The PDK used here is IHP SG13G2 with a modified .lib file: the timing, capacitance and power values were changed, while the .lef, .gds and wire RC files are unchanged. All results below are for the modified .lib, and differ from what the original PDK gives.

===== src/rtl/ham_pkg.sv =====
// Shared Hamming(15,11) definitions: widths, receive FSM state type and the
// syndrome function also used by ham_15_11_decoder.
package ham_pkg;

    localparam int CW_W   = 15;
    localparam int DATA_W = 11;
    localparam int SYN_W  = 4;

    typedef enum logic [0:0] {
        IDLE  = 1'b0,
        SHIFT = 1'b1
    } rx_state_t;

    // XOR of Hamming positions (i+1) for every set bit cw[i]
    function automatic logic [SYN_W-1:0] ham_syndrome(input logic [CW_W-1:0] cw);
        logic [SYN_W-1:0] s;
        s = '0;
        for (int i = 0; i < CW_W; i++) begin
            if (cw[i]) s = s ^ SYN_W'(i + 1);
        end
        return s;
    endfunction

endpackage


===== src/rtl/ham_cw_fifo.sv =====
// Small codeword FIFO with a registered head entry and valid/ready pop.
// A push into a full FIFO is accepted only if a pop happens in the same cycle.
module ham_cw_fifo #(
    parameter int WIDTH = 15,
    parameter int DEPTH = 2
) (
    input  logic             clk,
    input  logic             rst_n,
    input  logic             push,
    input  logic [WIDTH-1:0] wdata,
    output logic             drop,
    output logic [WIDTH-1:0] head,
    output logic             head_vld,
    input  logic             head_rdy
);

    localparam int AW    = $clog2(DEPTH);
    localparam int CNT_W = AW + 1;

    logic [WIDTH-1:0] mem [DEPTH];
    logic [AW-1:0]    rptr, wptr, rptr_nxt;
    logic [CNT_W-1:0] count, count_nxt;
    logic             pop, full, push_ok;

    always_comb begin
        pop       = head_vld & head_rdy;
        full      = (count == CNT_W'(DEPTH));
        push_ok   = push & (~full | pop);
        drop      = push & ~push_ok;
        rptr_nxt  = pop ? rptr + AW'(1) : rptr;
        count_nxt = count + CNT_W'(push_ok) - CNT_W'(pop);
    end

    always_ff @(posedge clk) begin
        if (push_ok) mem[wptr] <= wdata;
    end

    // Head is refreshed from the entry that will sit at rptr after this edge,
    // bypassing the array when that entry is being written right now.
    always_ff @(posedge clk or negedge rst_n) begin
        if (!rst_n) begin
            rptr     <= '0;
            wptr     <= '0;
            count    <= '0;
            head     <= '0;
            head_vld <= 1'b0;
        end else begin
            rptr     <= rptr_nxt;
            count    <= count_nxt;
            head_vld <= (count_nxt != '0);
            if (push_ok) wptr <= wptr + AW'(1);
            if (count_nxt != '0)
                head <= (push_ok && (wptr == rptr_nxt)) ? wdata : mem[rptr_nxt];
        end
    end

endmodule


===== src/rtl/ham_15_11_rx_deserializer.sv =====
// Serial-to-parallel front end for ham_15_11_decoder: MSB-first framing on sof,
// codeword FIFO, valid/ready output. Define HAM_RX_SYNDROME_EN to add syn_out.
module ham_15_11_rx_deserializer
    import ham_pkg::*;
#(
    parameter int CW_W       = 15,
    parameter int FIFO_DEPTH = 2
) (
    input  logic            clk,
    input  logic            rst_n,
    input  logic            sin,
    input  logic            sin_vld,
    input  logic            sof,
    output logic [CW_W-1:0] cw_out,
    output logic            cw_vld,
    input  logic            cw_rdy,
    output logic            ovf,
`ifdef HAM_RX_SYNDROME_EN
    output logic [3:0]      syn_out,
`endif
    output logic            frame_err
);

    localparam int CNT_W = $clog2(CW_W);

    rx_state_t         state, state_nxt;
    logic [CW_W-2:0]   shreg_p0;
    logic [CNT_W-1:0]  cnt_p0;
    logic              load, shift_en, done, ferr, drop;
    logic [CW_W-1:0]   word_p0;

    always_ff @(posedge clk or negedge rst_n) begin
        if (!rst_n) state <= IDLE;
        else        state <= state_nxt;
    end

    always_comb begin
        state_nxt = state;
        case (state)
            IDLE:    if (sin_vld && sof) state_nxt = SHIFT;
            SHIFT:   if (sin_vld && !sof && cnt_p0 == CNT_W'(CW_W - 1)) state_nxt = IDLE;
            default: state_nxt = IDLE;
        endcase
    end

    always_comb begin
        load     = sin_vld & sof;
        ferr     = (state == SHIFT) & sin_vld & sof;
        shift_en = (state == SHIFT) & sin_vld & ~sof;
        done     = shift_en & (cnt_p0 == CNT_W'(CW_W - 1));
        word_p0  = {shreg_p0, sin};
    end

    // Stage p0: bit assembly; a completed word goes straight into the FIFO
    always_ff @(posedge clk or negedge rst_n) begin
        if (!rst_n) begin
            shreg_p0  <= '0;
            cnt_p0    <= '0;
            ovf       <= 1'b0;
            frame_err <= 1'b0;
        end else begin
            ovf       <= drop;
            frame_err <= ferr;
            if (load) begin
                shreg_p0 <= {{(CW_W-2){1'b0}}, sin};
                cnt_p0   <= CNT_W'(1);
            end else if (done) begin
                shreg_p0 <= '0;
                cnt_p0   <= '0;
            end else if (shift_en) begin
                shreg_p0 <= {shreg_p0[CW_W-3:0], sin};
                cnt_p0   <= cnt_p0 + CNT_W'(1);
            end
        end
    end

`ifdef HAM_RX_SYNDROME_EN
    logic [CW_W+3:0] fifo_head;

    ham_cw_fifo #(.WIDTH(CW_W + 4), .DEPTH(FIFO_DEPTH)) u_fifo (
        .clk      (clk),
        .rst_n    (rst_n),
        .push     (done),
        .wdata    ({ham_syndrome(word_p0), word_p0}),
        .drop     (drop),
        .head     (fifo_head),
        .head_vld (cw_vld),
        .head_rdy (cw_rdy)
    );

    assign cw_out  = fifo_head[CW_W-1:0];
    assign syn_out = fifo_head[CW_W+3:CW_W];
`else
    ham_cw_fifo #(.WIDTH(CW_W), .DEPTH(FIFO_DEPTH)) u_fifo (
        .clk      (clk),
        .rst_n    (rst_n),
        .push     (done),
        .wdata    (word_p0),
        .drop     (drop),
        .head     (cw_out),
        .head_vld (cw_vld),
        .head_rdy (cw_rdy)
    );
`endif

endmodule


===== config.mk =====
export PLATFORM = ihp-sg13g2
export DESIGN_NAME = ham_15_11_rx_deserializer
export DESIGN_NICKNAME = d
export VERILOG_FILES = /design/src/rtl/ham_pkg.sv /design/src/rtl/ham_cw_fifo.sv /design/src/rtl/ham_15_11_rx_deserializer.sv
export SDC_FILE = /design/constraint.sdc
export NUM_CORES = 1
export LEC_CHECK = 0
export ABC_AREA = 1
export BUFFER_PORTS_ARGS = -buffer_cell sg13g2_buf_2
export CORE_ASPECT_RATIO = 0.9
export CORE_UTILIZATION = 59
export CTS_BUF_LIST = sg13g2_buf_16
export DETAILED_ROUTE_END_ITERATION = 8
export GPL_TIMING_DRIVEN = 1
export LIB_FILES = /design/modified/sg13g2_stdcell_typ_1p20V_25C.lib
export PLACE_DENSITY = 0.81
export SYNTH_ARGS = -nofsm -noshare
export SYNTH_HDL_FRONTEND = slang
export SYNTH_SLANG_ARGS = --single-unit

===== constraint.sdc =====
create_clock -name clk -period 2.5 [get_ports clk]
set_input_delay 0.125 -clock clk [delete_from_list [all_inputs] [get_ports clk]]
set_output_delay 0.125 -clock clk [all_outputs]
set_load 0.01 [all_outputs]

===== ihp-sg13g2_excerpts/config.mk =====
# Some lines of ihp-sg13g2/config.mk
# The design's config.mk overrides what is set with ?=.
export DONT_USE_CELLS += \
sg13g2_lgcp_1 \
sg13g2_sighold \
sg13g2_slgcp_1 \
sg13g2_dfrbp_2
export IO_PLACER_V ?= Metal2
export IO_PLACER_H ?= Metal3
export CORE_MARGIN ?= 17.5
export PLACE_DENSITY ?= 0.65
export MIN_ROUTING_LAYER    ?= Metal2
export MAX_ROUTING_LAYER    ?= Metal5

===== ihp-sg13g2_excerpts/tech.lef =====
# Some lines of ihp-sg13g2/lef/sg13g2_tech.lef
LAYER Metal2
  TYPE ROUTING ;
  DIRECTION VERTICAL ;
  PITCH 0.48 ;
  WIDTH 0.20 ;
END Metal2
LAYER Metal3
  TYPE ROUTING ;
  DIRECTION HORIZONTAL ;
  PITCH 0.42 ;
  WIDTH 0.20 ;
END Metal3
LAYER Metal4
  TYPE ROUTING ;
  DIRECTION VERTICAL ;
  PITCH 0.48 ;
  WIDTH 0.20 ;
END Metal4
LAYER Metal5
  TYPE ROUTING ;
  DIRECTION HORIZONTAL ;
  PITCH 0.42 ;
  WIDTH 0.20 ;
END Metal5
# Some lines of ihp-sg13g2/lef/sg13g2_stdcell.lef
SITE CoreSite
  CLASS CORE ;
  SIZE 0.48 BY 3.78 ;
END CoreSite

===== ihp-sg13g2_excerpts/setRC.tcl =====
# Some lines of ihp-sg13g2/setRC.tcl
# Resistance in kohm and capacitance in pF, per um of wire. Final timing uses extracted values instead.
set_layer_rc -layer Metal2 -resistance 2.53519E-03 -capacitance 1.69121E-04
set_layer_rc -layer Metal3 -resistance 1.54329E-03 -capacitance 1.82832E-04
set_layer_rc -layer Metal4 -resistance 6.31424E-04 -capacitance 1.66454E-04
set_layer_rc -layer Metal5 -resistance 6.84051E-04 -capacitance 8.57431E-05
set_wire_rc -signal -resistance 2.07259E-03 -capacitance 1.73072E-04
set_wire_rc -clock -resistance 2.48603E-03 -capacitance 1.44812E-04

===== ihp-sg13g2_excerpts/modified/cells.lib =====
/* modified .lib: these are not the original PDK's values */
/* Excerpt of the modified library that the flow read. It holds, for a selection of cell families,
   the type with the most instances after synthesis of run 1. Some cells of the worst setup path
   after layout of run 1 are included. Delay tables are given for some arcs of that path, cut to the
   rows and columns near its slews and loads. Further tables are examples, with their first few
   index points only. Other cells, attributes and tables are omitted. */
/* /design/modified/sg13g2_stdcell_typ_1p20V_25C.lib (modified) */
library (sg13g2_stdcell_typ_1p20V_25C) {
  delay_model : table_lookup;
  capacitive_load_unit (1,pf);
  leakage_power_unit : "1pW";
  time_unit : "1ns";
  voltage_unit : "1V";
  nom_voltage : 1.2;
  power_lut_template (POWER_7x7ds1) {
    variable_1 : input_transition_time;
    variable_2 : total_output_net_capacitance;
  }
  lu_table_template (TIMING_DELAY_7x7ds1) {
    variable_1 : input_net_transition;
    variable_2 : total_output_net_capacitance;
  }
  power_lut_template (passive_POWER_7x1ds1) {
    variable_1 : input_transition_time;
  }
  cell (sg13g2_a21oi_1) {
    area : 9.072;
    cell_leakage_power : 42.3565;
    pin (Y) {
      direction : "output";
      function : "!((A1*A2)+B1)";
      timing () {
        related_pin : "A1";
        timing_sense : negative_unate;
        timing_type : combinational;
        cell_rise (TIMING_DELAY_7x7ds1) {
          index_1 ("0.0186, 0.0966");
          index_2 ("0.001, 0.0234, 0.039");
          values ( \
            "0.0605142, 0.230527, 0.346669", \
            "0.0937157, 0.272399, 0.389089" \
          );
        }
      }
    }
    pin (A1) {
      direction : "input";
      capacitance : 0.00268239;
    }
    pin (A2) {
      direction : "input";
      capacitance : 0.00271405;
    }
    pin (B1) {
      direction : "input";
      capacitance : 0.00256168;
    }
  }
  cell (sg13g2_and3_1) {
    area : 12.7008;
    cell_leakage_power : 92.3971;
    pin (X) {
      direction : "output";
      function : "(A*B*C)";
      timing () {
        related_pin : "A";
        timing_sense : positive_unate;
        timing_type : combinational;
        cell_rise (TIMING_DELAY_7x7ds1) {
          index_1 ("0.0186, 0.0966");
          index_2 ("0.001, 0.0234");
          values ( \
            "0.0791124, 0.145647", \
            "0.107096, 0.17408" \
          );
        }
      }
    }
    pin (A) {
      direction : "input";
      capacitance : 0.00215536;
    }
    pin (B) {
      direction : "input";
      capacitance : 0.00213725;
    }
    pin (C) {
      direction : "input";
      capacitance : 0.00214411;
    }
  }
  cell (sg13g2_buf_1) {
    area : 7.2576;
    cell_leakage_power : 66.1902;
    pin (X) {
      direction : "output";
      function : "A";
    }
    pin (A) {
      direction : "input";
      capacitance : 0.00217285;
    }
  }
  cell (sg13g2_buf_2) {
    area : 9.072;
    pin (X) {
      direction : "output";
      function : "A";
      timing () {
        related_pin : "A";
        timing_sense : positive_unate;
        timing_type : combinational;
        cell_fall (TIMING_DELAY_7x7ds1) {
          index_1 ("0.174, 0.3294");
          index_2 ("0.001, 0.0468, 0.078");
          values ( \
            "0.124817, 0.191484, 0.227921", \
            "0.159479, 0.231047, 0.267424" \
          );
        }
      }
    }
    pin (A) {
      direction : "input";
      capacitance : 0.00251449;
    }
  }
  cell (sg13g2_dfrbpq_1) {
    area : 48.9888;
    cell_leakage_power : 296.099;
    pin (Q) {
      direction : "output";
      function : "IQ";
      timing () {
        related_pin : "CLK";
        timing_sense : non_unate;
        timing_type : rising_edge;
        cell_fall (TIMING_DELAY_7x7ds1) {
          index_1 ("0.0186, 0.0966");
          index_2 ("0.001, 0.0234, 0.039, 0.0648");
          values ( \
            "0.185142, 0.250942, 0.292477, 0.361031", \
            "0.230273, 0.296224, 0.337924, 0.406441" \
          );
        }
      }
    }
    pin (CLK) {
      direction : "input";
      capacitance : 0.00296356;
      internal_power () {
        rise_power (passive_POWER_7x1ds1) {
          index_1 ("0.0186, 0.0966");
          values ( \
            "0.0079537, 0.00767556" \
          );
        }
      }
    }
    pin (D) {
      direction : "input";
      capacitance : 0.00151899;
    }
    pin (RESET_B) {
      direction : "input";
      capacitance : 0.00544273;
    }
    ff (IQ,IQN) {
      clear : "RESET_B'";
      clocked_on : "CLK";
      next_state : "D";
    }
  }
  cell (sg13g2_inv_1) {
    area : 5.4432;
    cell_leakage_power : 26.4613;
    pin (Y) {
      direction : "output";
      function : "!(A)";
    }
    pin (A) {
      direction : "input";
      capacitance : 0.00318287;
    }
  }
  cell (sg13g2_inv_4) {
    area : 10.8864;
    pin (Y) {
      direction : "output";
      function : "!(A)";
      timing () {
        related_pin : "A";
        timing_sense : negative_unate;
        timing_type : combinational;
        cell_rise (TIMING_DELAY_7x7ds1) {
          index_1 ("0.0966, 0.174, 0.3294");
          index_2 ("0.001, 0.0936, 0.156");
          values ( \
            "0.0410071, 0.167408, 0.226921", \
            "0.0501216, 0.211649, 0.278315", \
            "0.0606599, 0.280095, 0.364064" \
          );
        }
      }
    }
    pin (A) {
      direction : "input";
      capacitance : 0.0124554;
    }
  }
  cell (sg13g2_mux2_1) {
    area : 18.144;
    cell_leakage_power : 160.12;
    pin (X) {
      direction : "output";
      function : "(!S*A0)+(S*A1)";
      timing () {
        related_pin : "A0";
        timing_sense : positive_unate;
        timing_type : combinational;
        cell_rise (TIMING_DELAY_7x7ds1) {
          index_1 ("0.0186, 0.0966");
          index_2 ("0.001, 0.0234");
          values ( \
            "0.068431, 0.1296", \
            "0.0991918, 0.160649" \
          );
        }
      }
    }
    pin (A0) {
      direction : "input";
      capacitance : 0.00216883;
    }
    pin (A1) {
      direction : "input";
      capacitance : 0.00225;
    }
    pin (S) {
      direction : "input";
      capacitance : 0.00393924;
    }
  }
  cell (sg13g2_nand2_1) {
    area : 7.2576;
    cell_leakage_power : 43.0602;
    pin (Y) {
      direction : "output";
      function : "!(A*B)";
      timing () {
        related_pin : "A";
        timing_sense : negative_unate;
        timing_type : combinational;
        cell_fall (TIMING_DELAY_7x7ds1) {
          index_1 ("0.0186, 0.0966, 0.174, 0.3294");
          index_2 ("0.001, 0.0234, 0.039");
          values ( \
            "0.0313553, 0.129108, 0.195398", \
            "0.0550484, 0.172223, 0.239384", \
            "0.0684036, 0.209246, 0.280998", \
            "0.0866674, 0.267441, 0.351616" \
          );
        }
      }
      internal_power () {
        related_pin : "B";
        rise_power (POWER_7x7ds1) {
          index_1 ("0.0186, 0.0966, 0.174");
          index_2 ("0.001, 0.0234, 0.039");
          values ( \
            "0.00205242, 0.00220766, 0.00218169", \
            "0.00189191, 0.00206443, 0.00206989", \
            "0.00201432, 0.00199954, 0.00203859" \
          );
        }
      }
    }
    pin (A) {
      direction : "input";
      capacitance : 0.00334768;
    }
    pin (B) {
      direction : "input";
      capacitance : 0.00345462;
    }
  }
  cell (sg13g2_nor2_1) {
    area : 7.2576;
    cell_leakage_power : 51.4126;
    pin (Y) {
      direction : "output";
      function : "!(A+B)";
    }
    pin (A) {
      direction : "input";
      capacitance : 0.00252376;
    }
    pin (B) {
      direction : "input";
      capacitance : 0.00242282;
    }
  }
  cell (sg13g2_nor2_2) {
    area : 10.8864;
    pin (Y) {
      direction : "output";
      function : "!(A+B)";
      timing () {
        related_pin : "B";
        timing_sense : negative_unate;
        timing_type : combinational;
        cell_rise (TIMING_DELAY_7x7ds1) {
          index_1 ("0.0186, 0.0966");
          index_2 ("0.001, 0.0234, 0.039");
          values ( \
            "0.0329246, 0.105276, 0.153673", \
            "0.05468, 0.141237, 0.190721" \
          );
        }
      }
    }
    pin (A) {
      direction : "input";
      capacitance : 0.00481676;
    }
    pin (B) {
      direction : "input";
      capacitance : 0.00465159;
    }
  }
  cell (sg13g2_o21ai_1) {
    area : 9.072;
    cell_leakage_power : 62.0536;
    pin (Y) {
      direction : "output";
      function : "!((A1+A2)*B1)";
      timing () {
        related_pin : "A2";
        timing_sense : negative_unate;
        timing_type : combinational;
        cell_rise (TIMING_DELAY_7x7ds1) {
          index_1 ("0.0966, 0.174, 0.3294");
          index_2 ("0.001, 0.0234");
          values ( \
            "0.112509, 0.32255", \
            "0.138934, 0.367098", \
            "0.177057, 0.44991" \
          );
        }
      }
      internal_power () {
        related_pin : "B1";
        rise_power (POWER_7x7ds1) {
          index_1 ("0.0186, 0.0966");
          index_2 ("0.001, 0.0234");
          values ( \
            "0.00201958, 0.00263202", \
            "0.00183669, 0.00235055" \
          );
        }
      }
    }
    pin (A1) {
      direction : "input";
      capacitance : 0.00276467;
    }
    pin (A2) {
      direction : "input";
      capacitance : 0.00273929;
    }
    pin (B1) {
      direction : "input";
      capacitance : 0.0026319;
    }
  }
  cell (sg13g2_tiehi) {
    area : 7.2576;
    cell_leakage_power : 24.3878;
    pin (L_HI) {
      direction : "output";
      function : "1";
    }
  }
  cell (sg13g2_xnor2_1) {
    area : 14.5152;
    cell_leakage_power : 107.122;
    pin (Y) {
      direction : "output";
      function : "!(A^B)";
      timing () {
        related_pin : "A";
        timing_sense : non_unate;
        timing_type : combinational;
        cell_rise (TIMING_DELAY_7x7ds1) {
          index_1 ("0.0186, 0.0966, 0.174");
          index_2 ("0.001, 0.0234, 0.039");
          values ( \
            "0.0576599, 0.1976, 0.292928", \
            "0.0868541, 0.231698, 0.327412", \
            "0.10499, 0.261149, 0.35769" \
          );
        }
      }
    }
    pin (A) {
      direction : "input";
      capacitance : 0.0053407;
    }
    pin (B) {
      direction : "input";
      capacitance : 0.00483389;
    }
  }
}

(results with the modified .lib)
; ---- Word-level counts from Yosys, hierarchy flattened
; Memories as Yosys holds them, arrays and structs flattened. A register that Yosys moved wholly into a read port is not among the register bits.
; Index checks and enable logic that the tools add are counted.
[word_totals]
regBits = 26
mem_bits_rw = 30
input_bits = 6
word_cells = 49
memories = 1
[classes]
n_addsub = 5
n_eq_ne = 2
n_mux = 12
bitwise = 13
reduce_logical = 7
[memory_table]
columns = memory, depth, word_bits, read_ports, rd_clocked_by_memory_dff, wr, line_no
row1 = u_fifo.mem, 2, 15, 1, 1, 1, ham_cw_fifo.sv:20  ; logic [WIDTH-1:0] mem [DEPTH];
[ops]
columns = op, count
row1 = $mux 14, 3
row2 = $mux 4, 3
row3 = $and 1x1->1, 8
row4 = $mux 1, 5
row5 = $add 4x1->4 const B, 1
row6 = $eq 4x4->1 const B, 1
row7 = $not 1->1, 4
row8 = $logic_and 1x1->1, 3
row9 = $reduce_bool 3->1, 1
row10 = $add 1x1->1 const B, 2
row11 = $add 2x1->2, 1
row12 = $eq 2x2->1 const B, 1
row13 = $logic_not 1->1, 2
row14 = $pmux 1 s2, 1
row15 = $reduce_bool 2->1, 1
row16 = $sub 2x1->2, 1
row17 = $or 1x1->1, 1

; ---- Logic depth before layout (Yosys ltp)
; Gate-level depths: netlist of run 1.
[logic_depth]
word_depth = 7
depth_mapped = 12
mapped_depth_nobuf = 10

; ---- Cells and area by module
; Synthesis of run 1 repeated with hierarchy kept, for this count alone.
[unflattened]
hier_cells = 425
area_unflattened_um2 = 6399.4
[modules_own_cells]
columns = module, instances, cells_per_inst, area_each_um2, seq_area_each_um2
row1 = ham_cw_fifo, 1, 324, 4675.7, 2449.4
row2 = ham_15_11_rx_deserializer, 1, 101, 1723.6, 1028.8

; ---- Least setup slack after synthesis of run 1
; OpenSTA, ideal clock, no wires.
[synth_timing]
path_kind = reg2reg
startpoint = register u_fifo.head_vld
endpoint = register u_fifo.head[10] (read register of u_fifo.mem)
setup_ps = 144
arrival_time_ps = 1196
t_required_ps = 2356
slack_ps = 1159
stages_incl_launch_ff = 10
synth_period_minus_slack_ps = 1341
path_cell_list = dfrbpq_1 nand2_2 nor2_1 xnor2_1 xnor2_1 inv_2 nor2_2 buf_8 nor2_1 nor2b_1
[synth_via]
elab_chain_len = 6
[synth_lines]
columns = element, line_no
row1 = from (decl), ham_cw_fifo.sv:13  ; output logic head_vld,
row2 = from (signal assigned), ham_cw_fifo.sv:50  ; head_vld <= (count_nxt != '0);
row3 = $and 1x1->1 *, ham_cw_fifo.sv:26  ; pop = head_vld & head_rdy;
row4 = $or 1x1->1, ham_cw_fifo.sv:28  ; push_ok = push & (~full | pop);
row5 = $and 1x1->1, ham_cw_fifo.sv:28
row6 = $add 2x1->2, ham_cw_fifo.sv:31  ; count_nxt = count + CNT_W'(push_ok) - CNT_W'(pop);
row7 = $sub 2x1->2 *, ham_cw_fifo.sv:31
row8 = net u_fifo.count_nxt[1], ham_cw_fifo.sv:22  ; logic [CNT_W-1:0] count, count_nxt;
row9 = $reduce_bool 2->1 *, ham_cw_fifo.sv:52  ; if (count_nxt != '0)
row10 = to (decl), ham_cw_fifo.sv:12  ; output logic [WIDTH-1:0] head,
; The timed path passes the listed nets; every way through them passes the cells marked *.
; A chain may end at the register's enable or synchronous reset.

; ---- Final worst setup path of run 1
[layout_timing]
startpoint = register cnt_p0[0]
endpoint = memory u_fifo.mem[1][13]
[layout_via]
elab_chain_len = 5
[layout_lines]
columns = element, line_no
row1 = from (decl), ham_15_11_rx_deserializer.sv:28  ; logic [CNT_W-1:0] cnt_p0;
row2 = from (signal assigned), ham_15_11_rx_deserializer.sv:72  ; cnt_p0 <= cnt_p0 + CNT_W'(1);
row3 = $eq 4x4->1, ham_15_11_rx_deserializer.sv:50  ; done = shift_en & (cnt_p0 == CNT_W'(CW_W - 1));
row4 = $and 1x1->1, ham_15_11_rx_deserializer.sv:50
row5 = $and 1x1->1, ham_cw_fifo.sv:28
row6 = $mux 1, ham_cw_fifo.sv:35  ; if (push_ok) mem[wptr] <= wdata;
row7 = $mux 1 (implied by the code), ham_cw_fifo.sv:35
row8 = to (decl), ham_cw_fifo.sv:20
; No other way between the ends.

; ---- The excerpt's cells in the synthesized netlist of run 1
[synth_cells_by_type]
columns = cell, count, total_area_um2
row1 = nand2_1, 98, 711.2
row2 = dfrbpq_1, 71, 3478.2
row3 = o21ai_1, 58, 526.2
row4 = inv_1, 55, 299.4
row5 = nor2_1, 24, 174.2
row6 = buf_1, 14, 101.6
row7 = xnor2_1, 6, 87.1
row8 = nor2_2, 4, 43.5
row9 = a21oi_1, 3, 27.2
row10 = buf_2, 3, 27.2
row11 = and3_1, 2, 25.4
row12 = mux2_1, 1, 18.1
row13 = inv_4, 1, 10.9
row14 = tiehi, 1, 7.3
row15 = types not in the excerpt (8), 64, 598.8
row16 = total, 405, 6136.3

; ---- Worst setup path after layout of run 1, arc by arc
; Loads are pin plus wire capacitance. Wire resistance can move a delay away from a plain table lookup.
[layout_launch]
path_kind = reg2reg
launch_clk_at_ns = 0.2125
[layout_path_arcs]
columns = cell, arc, edge_in_out, input_wire_delay_ns, in_slew_ns, fanout, output_load_pF, cell_delay_ns
row1 = dfrbpq_1, CLK -> Q, rise -> fall, 0.0000, 0.0243, 4, 0.0250, 0.2584
row2 = inv_4, A -> Y, fall -> rise, 0.0004, 0.0991, 3, 0.0125, 0.0572
row3 = nand2_1, A -> Y, rise -> fall, 0.0001, 0.0445, 1, 0.0056, 0.0606
row4 = nor2_2, B -> Y, fall -> rise, 0.0000, 0.0506, 2, 0.0117, 0.0792
row5 = nand2_2, A -> Y, rise -> fall, 0.0001, 0.0722, 8, 0.0344, 0.1308
row6 = nor2_1, B -> Y, fall -> rise, 0.0004, 0.1227, 5, 0.0249, 0.2363
row7 = nand2_1, A -> Y, rise -> fall, 0.0005, 0.2344, 8, 0.0304, 0.2660
row8 = buf_2, A -> X, fall -> fall, 0.0004, 0.2180, 8, 0.0335, 0.1826
row9 = buf_1, A -> X, fall -> fall, 0.0006, 0.0700, 8, 0.0340, 0.1586
row10 = o21ai_1, A2 -> Y, fall -> rise, 0.0003, 0.1140, 1, 0.0050, 0.1562
[layout_capture]
arrival_time_ns = 1.8012
t_required_ns = 2.5368
slack_ns = 0.7356

(results with the modified .lib)
==> flow_summary.json, run 1 <==
{
  "relSlewSlack_pct": 89.8,
  "io_pins": 24,
  "core-area_sq_um": 10100,
  "area.growth.synth_to_final_pct": 21.4,
  "hpwl_um": 7160,
  "yosysSeqAreaShare_pct": 56.7,
  "wl_um": 10100,
  "dieWidth_um": 143,
  "drv_slew": 0,
  "cp_cell_sequence": "inv_4 -> nand2_1 -> nor2_2 -> nand2_2 -> nor2_1 -> nand2_1 -> buf_2 -> buf_1 -> o21ai_1",
  "tightest_slew_ns": 0.255,
  "cts_buffers": 17,
  "initial_core_util_pct": 60.7,
  "firstDrtPassIters": 4,
  "rsz0062_at_grt": "false",
  "yosys_warnings": 1,
  "p_switching_mw": 0.860,
  "synth-seq-cells": 71,
  "drive_gt1_share_pct": 10.3,
  "cts_setup_buffers": 0,
  "htree_num_levels": 4,
  "ys_types": 22,
  "fin_crit_ns": 1.76,
  "fin_tns_setup_ns": 0,
  "syn-instance-count": 405,
  "hold_violations": 0,
  "grt_pass1_vias": 2803,
  "ctsResizeCount": 0,
  "clkPwrFrac_pct": 45.6,
  "violations": "fanout limit",
  "vias": 2763,
  "grt_first_pass_wirelength_um": 16400,
  "num_antenna_cells": 0,
  "syn-mean-instance-area_sq_um": 15.2,
  "clk_latency_ns": 0.21,
  "setup_viol": 0,
  "maxCapViolCount": 0,
  "crit_top_cell": "nand2_1",
  "p_total_mw": 3.74,
  "p_per_area_nw_per_um2": 501,
  "grt_max_degree": 17,
  "path_class": "reg2reg",
  "synth_area_sq_um": 6140,
  "wl_metal3_um": 4660,
  "crit_slowest_cell": "nand2_1",
  "final.fill_count": 437,
  "swShare_pct": 23.0,
  "viasPerCell": 5.57,
  "ant_nets": 0,
  "die_h_um": 132,
  "cts_tree": "built",
  "max_stage_delay_ns": 0.27,
  "sequentialPowerShare_pct": 35.3,
  "critical_path.startpoint_type": "flip-flop",
  "grt_use_total_pct": 7.69,
  "path_clk_slew_ns": 0.02,
  "drv_fanout": 1,
  "cts.sinks": 71,
  "r2r_slack_ns": 0.74,
  "combPwrFrac_pct": 19.0,
  "final_nets": 495,
  "tap_cells": 0,
  "p_int_mw": 2.88,
  "status": "finished with violations",
  "critPathArrivalTime_ns": 1.80,
  "timing.hold.ws_ns": 0.129,
  "cellLeakagePower_nw": 106,
  "drc": 0,
  "std_cell_rows": 25,
  "cts_root_buf": "buf_16",
  "crit_path_max_fanout": 8,
  "max_freq_mhz": 567,
  "cp.required_ns": 2.54,
  "dieArea_sq_um": 18800,
  "min_path_type": "in2reg",
  "endpoint_kind": "flip-flop",
  "antenna_found_initial": 0,
  "ctsLongestPathBuffers": 2,
  "grt-ovfl-total": 0,
  "vdd.ir_drop.worst_v": 0.00638,
  "ctsHoldBuffers": 0,
  "drt-wirelength-per-cell_um": 20.3,
  "drt-initial-drc-count": 189,
  "metal2_length_um": 5040,
  "metal4WireLength_um": 369,
  "portBuffers": 23,
  "min_period_over_period_pct": 70.6,
  "skew_ns": 0.00372,
  "place_congestion": 0.449
}
## power groups by stage
stage | Combinational, mW | Sequential, mW | Clock (mW)
floorplan | 0.479 | 1.33 | 0
global placement | 0.673 | 1.32 | 0
detailed placement | 0.684 | 1.33 | 0
CTS | 0.712 | 1.32 | 1.71
global route | 0.799 | 1.34 | 1.76
finish | 0.711 | 1.32 | 1.71
## kinds of logic (layout without fill, tap and decap cells)
| family | Yosys count | after routing | synth area share [%] |
|---|---|---|---|
| other cells | 1 | 30 | 0.118 |
| simple gates | 190 | 190 | 24.8 |
| xor+xnor | 6 | 6 | 1.42 |
| compound gates | 61 | 61 | 9.02 |
| mux | 1 | 1 | 0.296 |
| flops | 71 | 71 | 56.7 |
| buf+inv | 75 | 137 | 7.66 |
## placed cells by master, fill, tap and decap left out
cell type / n
nor3_1: 5
inv_4: 1
nand2b_1: 1
buf_16: 17
nor2_1: 24
tiehi: 30
nand2_2: 3
and3_1: 2
nand2_1: 98
nand3_1: 34
nor2b_1: 17
xnor2_1: 6
dfrbpq_1: 71
inv_1: 64
buf_1: 29
mux2_1: 1
buf_2: 25
inv_2: 1
o21ai_1: 58
and2_1: 2
a21oi_1: 3
nor2_2: 4
## final cells by class
class,instances,area [sq um],share of cell area [%]
Sequential cell,71,3480,46.7
Multi-Input combinational cell,258,2180,29.3
Clock buffer,17,771,10.3
Timing Repair Buffer,54,437,5.87
Clock inverter,9,49.0,0.657
Tie cell,30,218,2.92
Inverter,57,318,4.26
## flip-flops by register name, indices dropped and copies added, names as in the netlist
register and count:
u_fifo.mem 30, u_fifo.head 15, shreg_p0 14, cnt_p0 4, u_fifo.count 2, frame_err 1, ovf 1, state 1
u_fifo.head_vld 1, u_fifo.rptr 1, u_fifo.wptr 1
## per-layer routing
layer / share of wire (%) / vias to the layer above / global-route usage (%)
Metal1: - / 1474 / -
Metal2: 50 / 1213 / 18.2
Metal3: 46 / 76 / 13.0
Metal4: 3.7 / 0 / 0.0242
Metal5: 0 / - / 0
## through the flow
step / cells / util (%) / cell area, sq um / setup WS [ns]
floorplan: 434 / - / 6350 / 1.16
global placement: 470 / 65.6 / 6630 / 0.903
detailed placement: 470 / 65.6 / 6630 / 0.802
CTS: 496 / 73.7 / 7450 / 0.753
global route: 496 / 73.7 / 7450 / 0.552
finish: 496 / 73.7 / 7450 / 0.736
## synth_stat cells
| cell | count | area [sq um] |
|---|---|---|
| nor3_1 | 5 | 45.4 |
| buf_2 | 3 | 27.2 |
| nand2_2 | 3 | 32.7 |
| buf_1 | 14 | 102 |
| tiehi | 1 | 7.26 |
| nand3_1 | 34 | 308 |
| inv_1 | 55 | 299 |
| nor2_1 | 24 | 174 |
| inv_4 | 1 | 10.9 |
| and3_1 | 2 | 25.4 |
| and2_1 | 2 | 18.1 |
| o21ai_1 | 58 | 526 |
| nor2_2 | 4 | 43.5 |
| a21oi_1 | 3 | 27.2 |
| nor2b_1 | 17 | 154 |
| mux2_1 | 1 | 18.1 |
| buf_8 | 1 | 23.6 |
| dfrbpq_1 | 71 | 3480 |
| nand2b_1 | 1 | 9.07 |
| xnor2_1 | 6 | 87.1 |
| nand2_1 | 98 | 711 |
| inv_2 | 1 | 7.26 |
## final timing paths
check	start	to	depth (start not counted)
min	sin	u_fifo.mem[1][0]$_DFFE_PP_	2
max reg2reg	cnt_p0[0]$_DFFE_PN0P_	u_fifo.mem[1][13]$_DFFE_PP_	9
min in group asynchronous	rst_n	u_fifo.head_vld$_DFF_PN0_	1
max in group asynchronous	rst_n	shreg_p0[12]$_DFFE_PN0P_	4
min reg2reg	u_fifo.mem[0][13]$_DFFE_PP_	u_fifo.mem[0][13]$_DFFE_PP_	2
max	cnt_p0[0]$_DFFE_PN0P_	u_fifo.mem[1][13]$_DFFE_PP_	9
## critical path, delay by kind of cell (launching register included)
kind            cells  cell delay [ns]
simple gates        5             0.78
buf+inv             3             0.40
flops               1             0.26
compound gates      1             0.16
Note: power is estimated with default switching activity, not from simulation.
==> inputs of run 2 (changes only) <==
--- a/config.mk
+++ b/config.mk
@@ -5,7 +5,7 @@
 export SDC_FILE = /design/constraint.sdc
 export NUM_CORES = 1
 export LEC_CHECK = 0
-export ABC_AREA = 1
+export ABC_AREA = 0
 export BUFFER_PORTS_ARGS = -buffer_cell sg13g2_buf_2
 export CORE_ASPECT_RATIO = 0.9
 export CORE_UTILIZATION = 59
@@ -13,7 +13,7 @@
 export DETAILED_ROUTE_END_ITERATION = 8
 export GPL_TIMING_DRIVEN = 1
 export LIB_FILES = /design/modified/sg13g2_stdcell_typ_1p20V_25C.lib
-export PLACE_DENSITY = 0.81
+export PLACE_DENSITY = 0.82
 export SYNTH_ARGS = -nofsm -noshare
 export SYNTH_HDL_FRONTEND = slang
 export SYNTH_SLANG_ARGS = --single-unit
==> constraint.sdc (replaced) <==
create_clock -name clk -period 1.83 [get_ports clk]
set_input_delay 0.0915 -clock clk [delete_from_list [all_inputs] [get_ports clk]]
set_output_delay 0.0915 -clock clk [all_outputs]
set_load 0.01 [all_outputs]
(results with the modified .lib)
==> run 2 against run 1 <==
The flow still finishes with violations (fanout limit). Setup slack got worse by 0.55 ns. Clock power rose by 35%. Cell count down 34%. Global-route usage shrank 0.73 points. Critical endpoint is now u_fifo.head[7]$_DFFE_PN0P_. Non-clock buffer count fell by 10. Sequential power increased by 24%. Combinational power decreased by 25%.
==> flow_summary.json, run 2 <==
{
  "maxCapViolCount": 0,
  "regMostFlops": "u_fifo.mem",
  "yosysTopAreaCell": "dfrbpq_1",
  "violations": "fanout limit",
  "synth_top_flop_cell": "dfrbpq_1",
  "cp_cell_sequence": "nand2_1 -> nor4_2 -> buf_1 -> nor2_1 -> a221oi_1 -> buf_1 -> mux2_1",
  "synthXorXnorAreaFrac_pct": 2.27,
  "crit_slowest_cell": "buf_1",
  "ant_nets": 0,
  "cp.required_ns": 1.90,
  "critPathArrivalTime_ns": 1.71,
  "synthSimpleGateAreaFrac_pct": 5.19,
  "hold_violations": 0,
  "vias": 1907,
  "die_h_um": 129,
  "grt_first_pass_wirelength_um": 13200,
  "dpl_cell_area_sq_um": 6210,
  "final_util_pct": 74.8,
  "dieArea_sq_um": 17900,
  "endpoint_kind": "flip-flop",
  "grt_max_degree": 17,
  "num_antenna_cells": 0,
  "max_stage_delay_ns": 0.27,
  "final_nets": 327,
  "place_congestion": 0.478,
  "critPathTopFamily": "buffers and inverters",
  "tightest_slew_ns": 0.527,
  "setup_viol": 0,
  "clk_latency_ns": 0.22,
  "cts.sinks": 71,
  "relSlewSlack_pct": 79.0,
  "core-area_sq_um": 9410,
  "min_path_type": "in2reg",
  "crit_top_cell": "buf_1",
  "portBuffers": 23,
  "synth_comb_area_leader": "multiplexers",
  "synth-compound-area-share_pct": 3.96,
  "ys_types": 29,
  "io_pins": 24,
  "dieWidth_um": 139,
  "layout_common_cells": "71 x mux2_1, 71 x dfrbpq_1, 30 x tiehi",
  "cellLeakagePower_nw": 102,
  "std_cell_rows": 24,
  "drc": 0,
  "cts_root_buf": "buf_16",
  "drive_gt1_share_pct": 15.9,
  "max_freq_mhz": 610,
  "path_class": "reg2reg",
  "crit_path_max_fanout": 8,
  "busiest_layer": "Metal2",
  "final_area_sq_um": 7030,
  "min_period_over_period_pct": 89.6,
  "fin_tns_setup_ns": 0,
  "antenna_found_initial": 0,
  "grt_use_total_pct": 6.97,
  "synthTopCellsByCount": "71 x dfrbpq_1, 71 x mux2_1, 19 x inv_1",
  "syn-instance-count": 240,
  "place_ws_ns": 0.203,
  "cts_tree": "built",
  "ctsResizeCount": 0,
  "htree_num_levels": 4,
  "syn-mean-instance-area_sq_um": 24.0,
  "grt-ovfl-total": 0,
  "yosysSeqAreaShare_pct": 60.3,
  "ctsHoldBuffers": 0,
  "rsz0062_at_grt": "false",
  "yosys_warnings": 1,
  "synthTopCellsByArea": "dfrbpq_1 60%, mux2_1 22%, a22oi_1 2.6%",
  "skew_ns": 0.0118,
  "fin_crit_ns": 1.64,
  "muxShareOfSynthArea_pct": 24.1,
  "synth_top_area_share_pct": 60.3,
  "grtUsagemetal2_pct": 18.3,
  "ctsLongestPathBuffers": 2,
  "synth_area_sq_um": 5770,
  "drv_slew": 0,
  "area.growth.synth_to_final_pct": 22.0,
  "drt-wirelength-per-cell_um": 25.1,
  "grtUsagemetal3_pct": 10.7,
  "worst_slack_ns": 0.190,
  "largest_reg_flops": 30,
  "tap_cells": 0,
  "initial_core_util_pct": 61.3,
  "cts_buffers": 17,
  "wl_um": 8240,
  "firstDrtPassIters": 4,
  "hpwl_um": 5800,
  "p_total_mw": 4.48,
  "cts_setup_buffers": 0,
  "status": "finished with violations",
  "drt-initial-drc-count": 95,
  "use_metal4_pct": 0,
  "critPathBufInv": 2,
  "critical_path.startpoint_type": "flip-flop",
  "p_per_area_nw_per_um2": 638,
  "viasPerCell": 5.81,
  "vdd.ir_drop.worst_v": 0.00575,
  "drv_fanout": 1,
  "path_clk_slew_ns": 0.02,
  "synth-seq-cells": 71,
  "reg_top3": "u_fifo.mem (30), u_fifo.head (15), shreg_p0 (14)",
  "grt_pass1_vias": 2073
}
run 2: changes by cell type in the layout (fill, tap and decap cells not counted), moves of 3 or more:
cell	before	now
nand2_1	98	8
o21ai_1	58	3
xor2_1	0	3
inv_1	64	28
mux2_1	1	71
nor2_1	24	8
nor2_2	4	1
nor2b_1	17	1
a22oi_1	0	14
nand3_1	34	1
buf_1	29	18
mux2_2	0	5
run 2: logic make-up after synthesis:
logic type | after synthesis
compound gates | 21
xor+xnor | 9
buf+inv | 30
flops | 71
mux | 76
other cells | 1
simple gates | 32
run 2: path summary, 6_finish.rpt:
kind / from / end / slack [ns] / depth (start not counted)
max: state$_DFF_PN0_ / u_fifo.head[7]$_DFFE_PN0P_ / 0.19 / 7
min: sin_vld / frame_err$_DFF_PN0_ / 0.09 / 2
max reg2reg: state$_DFF_PN0_ / u_fifo.head[7]$_DFFE_PN0P_ / 0.19 / 7
min reg2reg: u_fifo.mem[1][3]$_DFFE_PP_ / u_fifo.mem[1][3]$_DFFE_PP_ / 0.34 / 1
max in group asynchronous: rst_n / u_fifo.head[0]$_DFFE_PN0P_ / 1.08 / 3
min in group asynchronous: rst_n / ovf$_DFF_PN0_ / 0.15 / 1
run 2: metrics by stage:
step	hold slack, ns	instances
final	0.0882	328
after floorplan	0.183	269
after CTS	0.0725	328
after global routing	0.0832	328
after global placement	0.305	302
after detailed placement	0.296	302
run 2: area by class of cell:
| class | count | area (sq um) |
|---|---|---|
| Tie cell | 30 | 218 |
| Sequential cell | 71 | 3480 |
| Multi-Input combinational cell | 138 | 2050 |
| Fill cell | 361 | 2370 |
| Clock inverter | 9 | 49.0 |
| Inverter | 19 | 103 |
| Timing Repair Buffer | 44 | 367 |
| Clock buffer | 17 | 771 |
run 2: routing by layer:
metal,wire length [um],share of wire (%),vias up
Metal1,-,-,1035
Metal2,4570,56,858
Metal3,3630,44,14
Metal4,36,0.44,0
Metal5,0,0,-
run 2: power breakdown:
part / switching, mW / internal [mW]
clock: 0.521 / 1.79
combinational: 0.195 / 0.340
sequential: 0.0519 / 1.59
run 2: worst register-to-register path, delay by kind of cell (launching register included):
family                 cells  stage delay, ns
buffers and inverters      2            0.47
multiplexers               1            0.19
AND/OR/NAND/NOR            3            0.36
flip-flops                 1            0.26
AO/OA/AOI/OAI              1            0.23
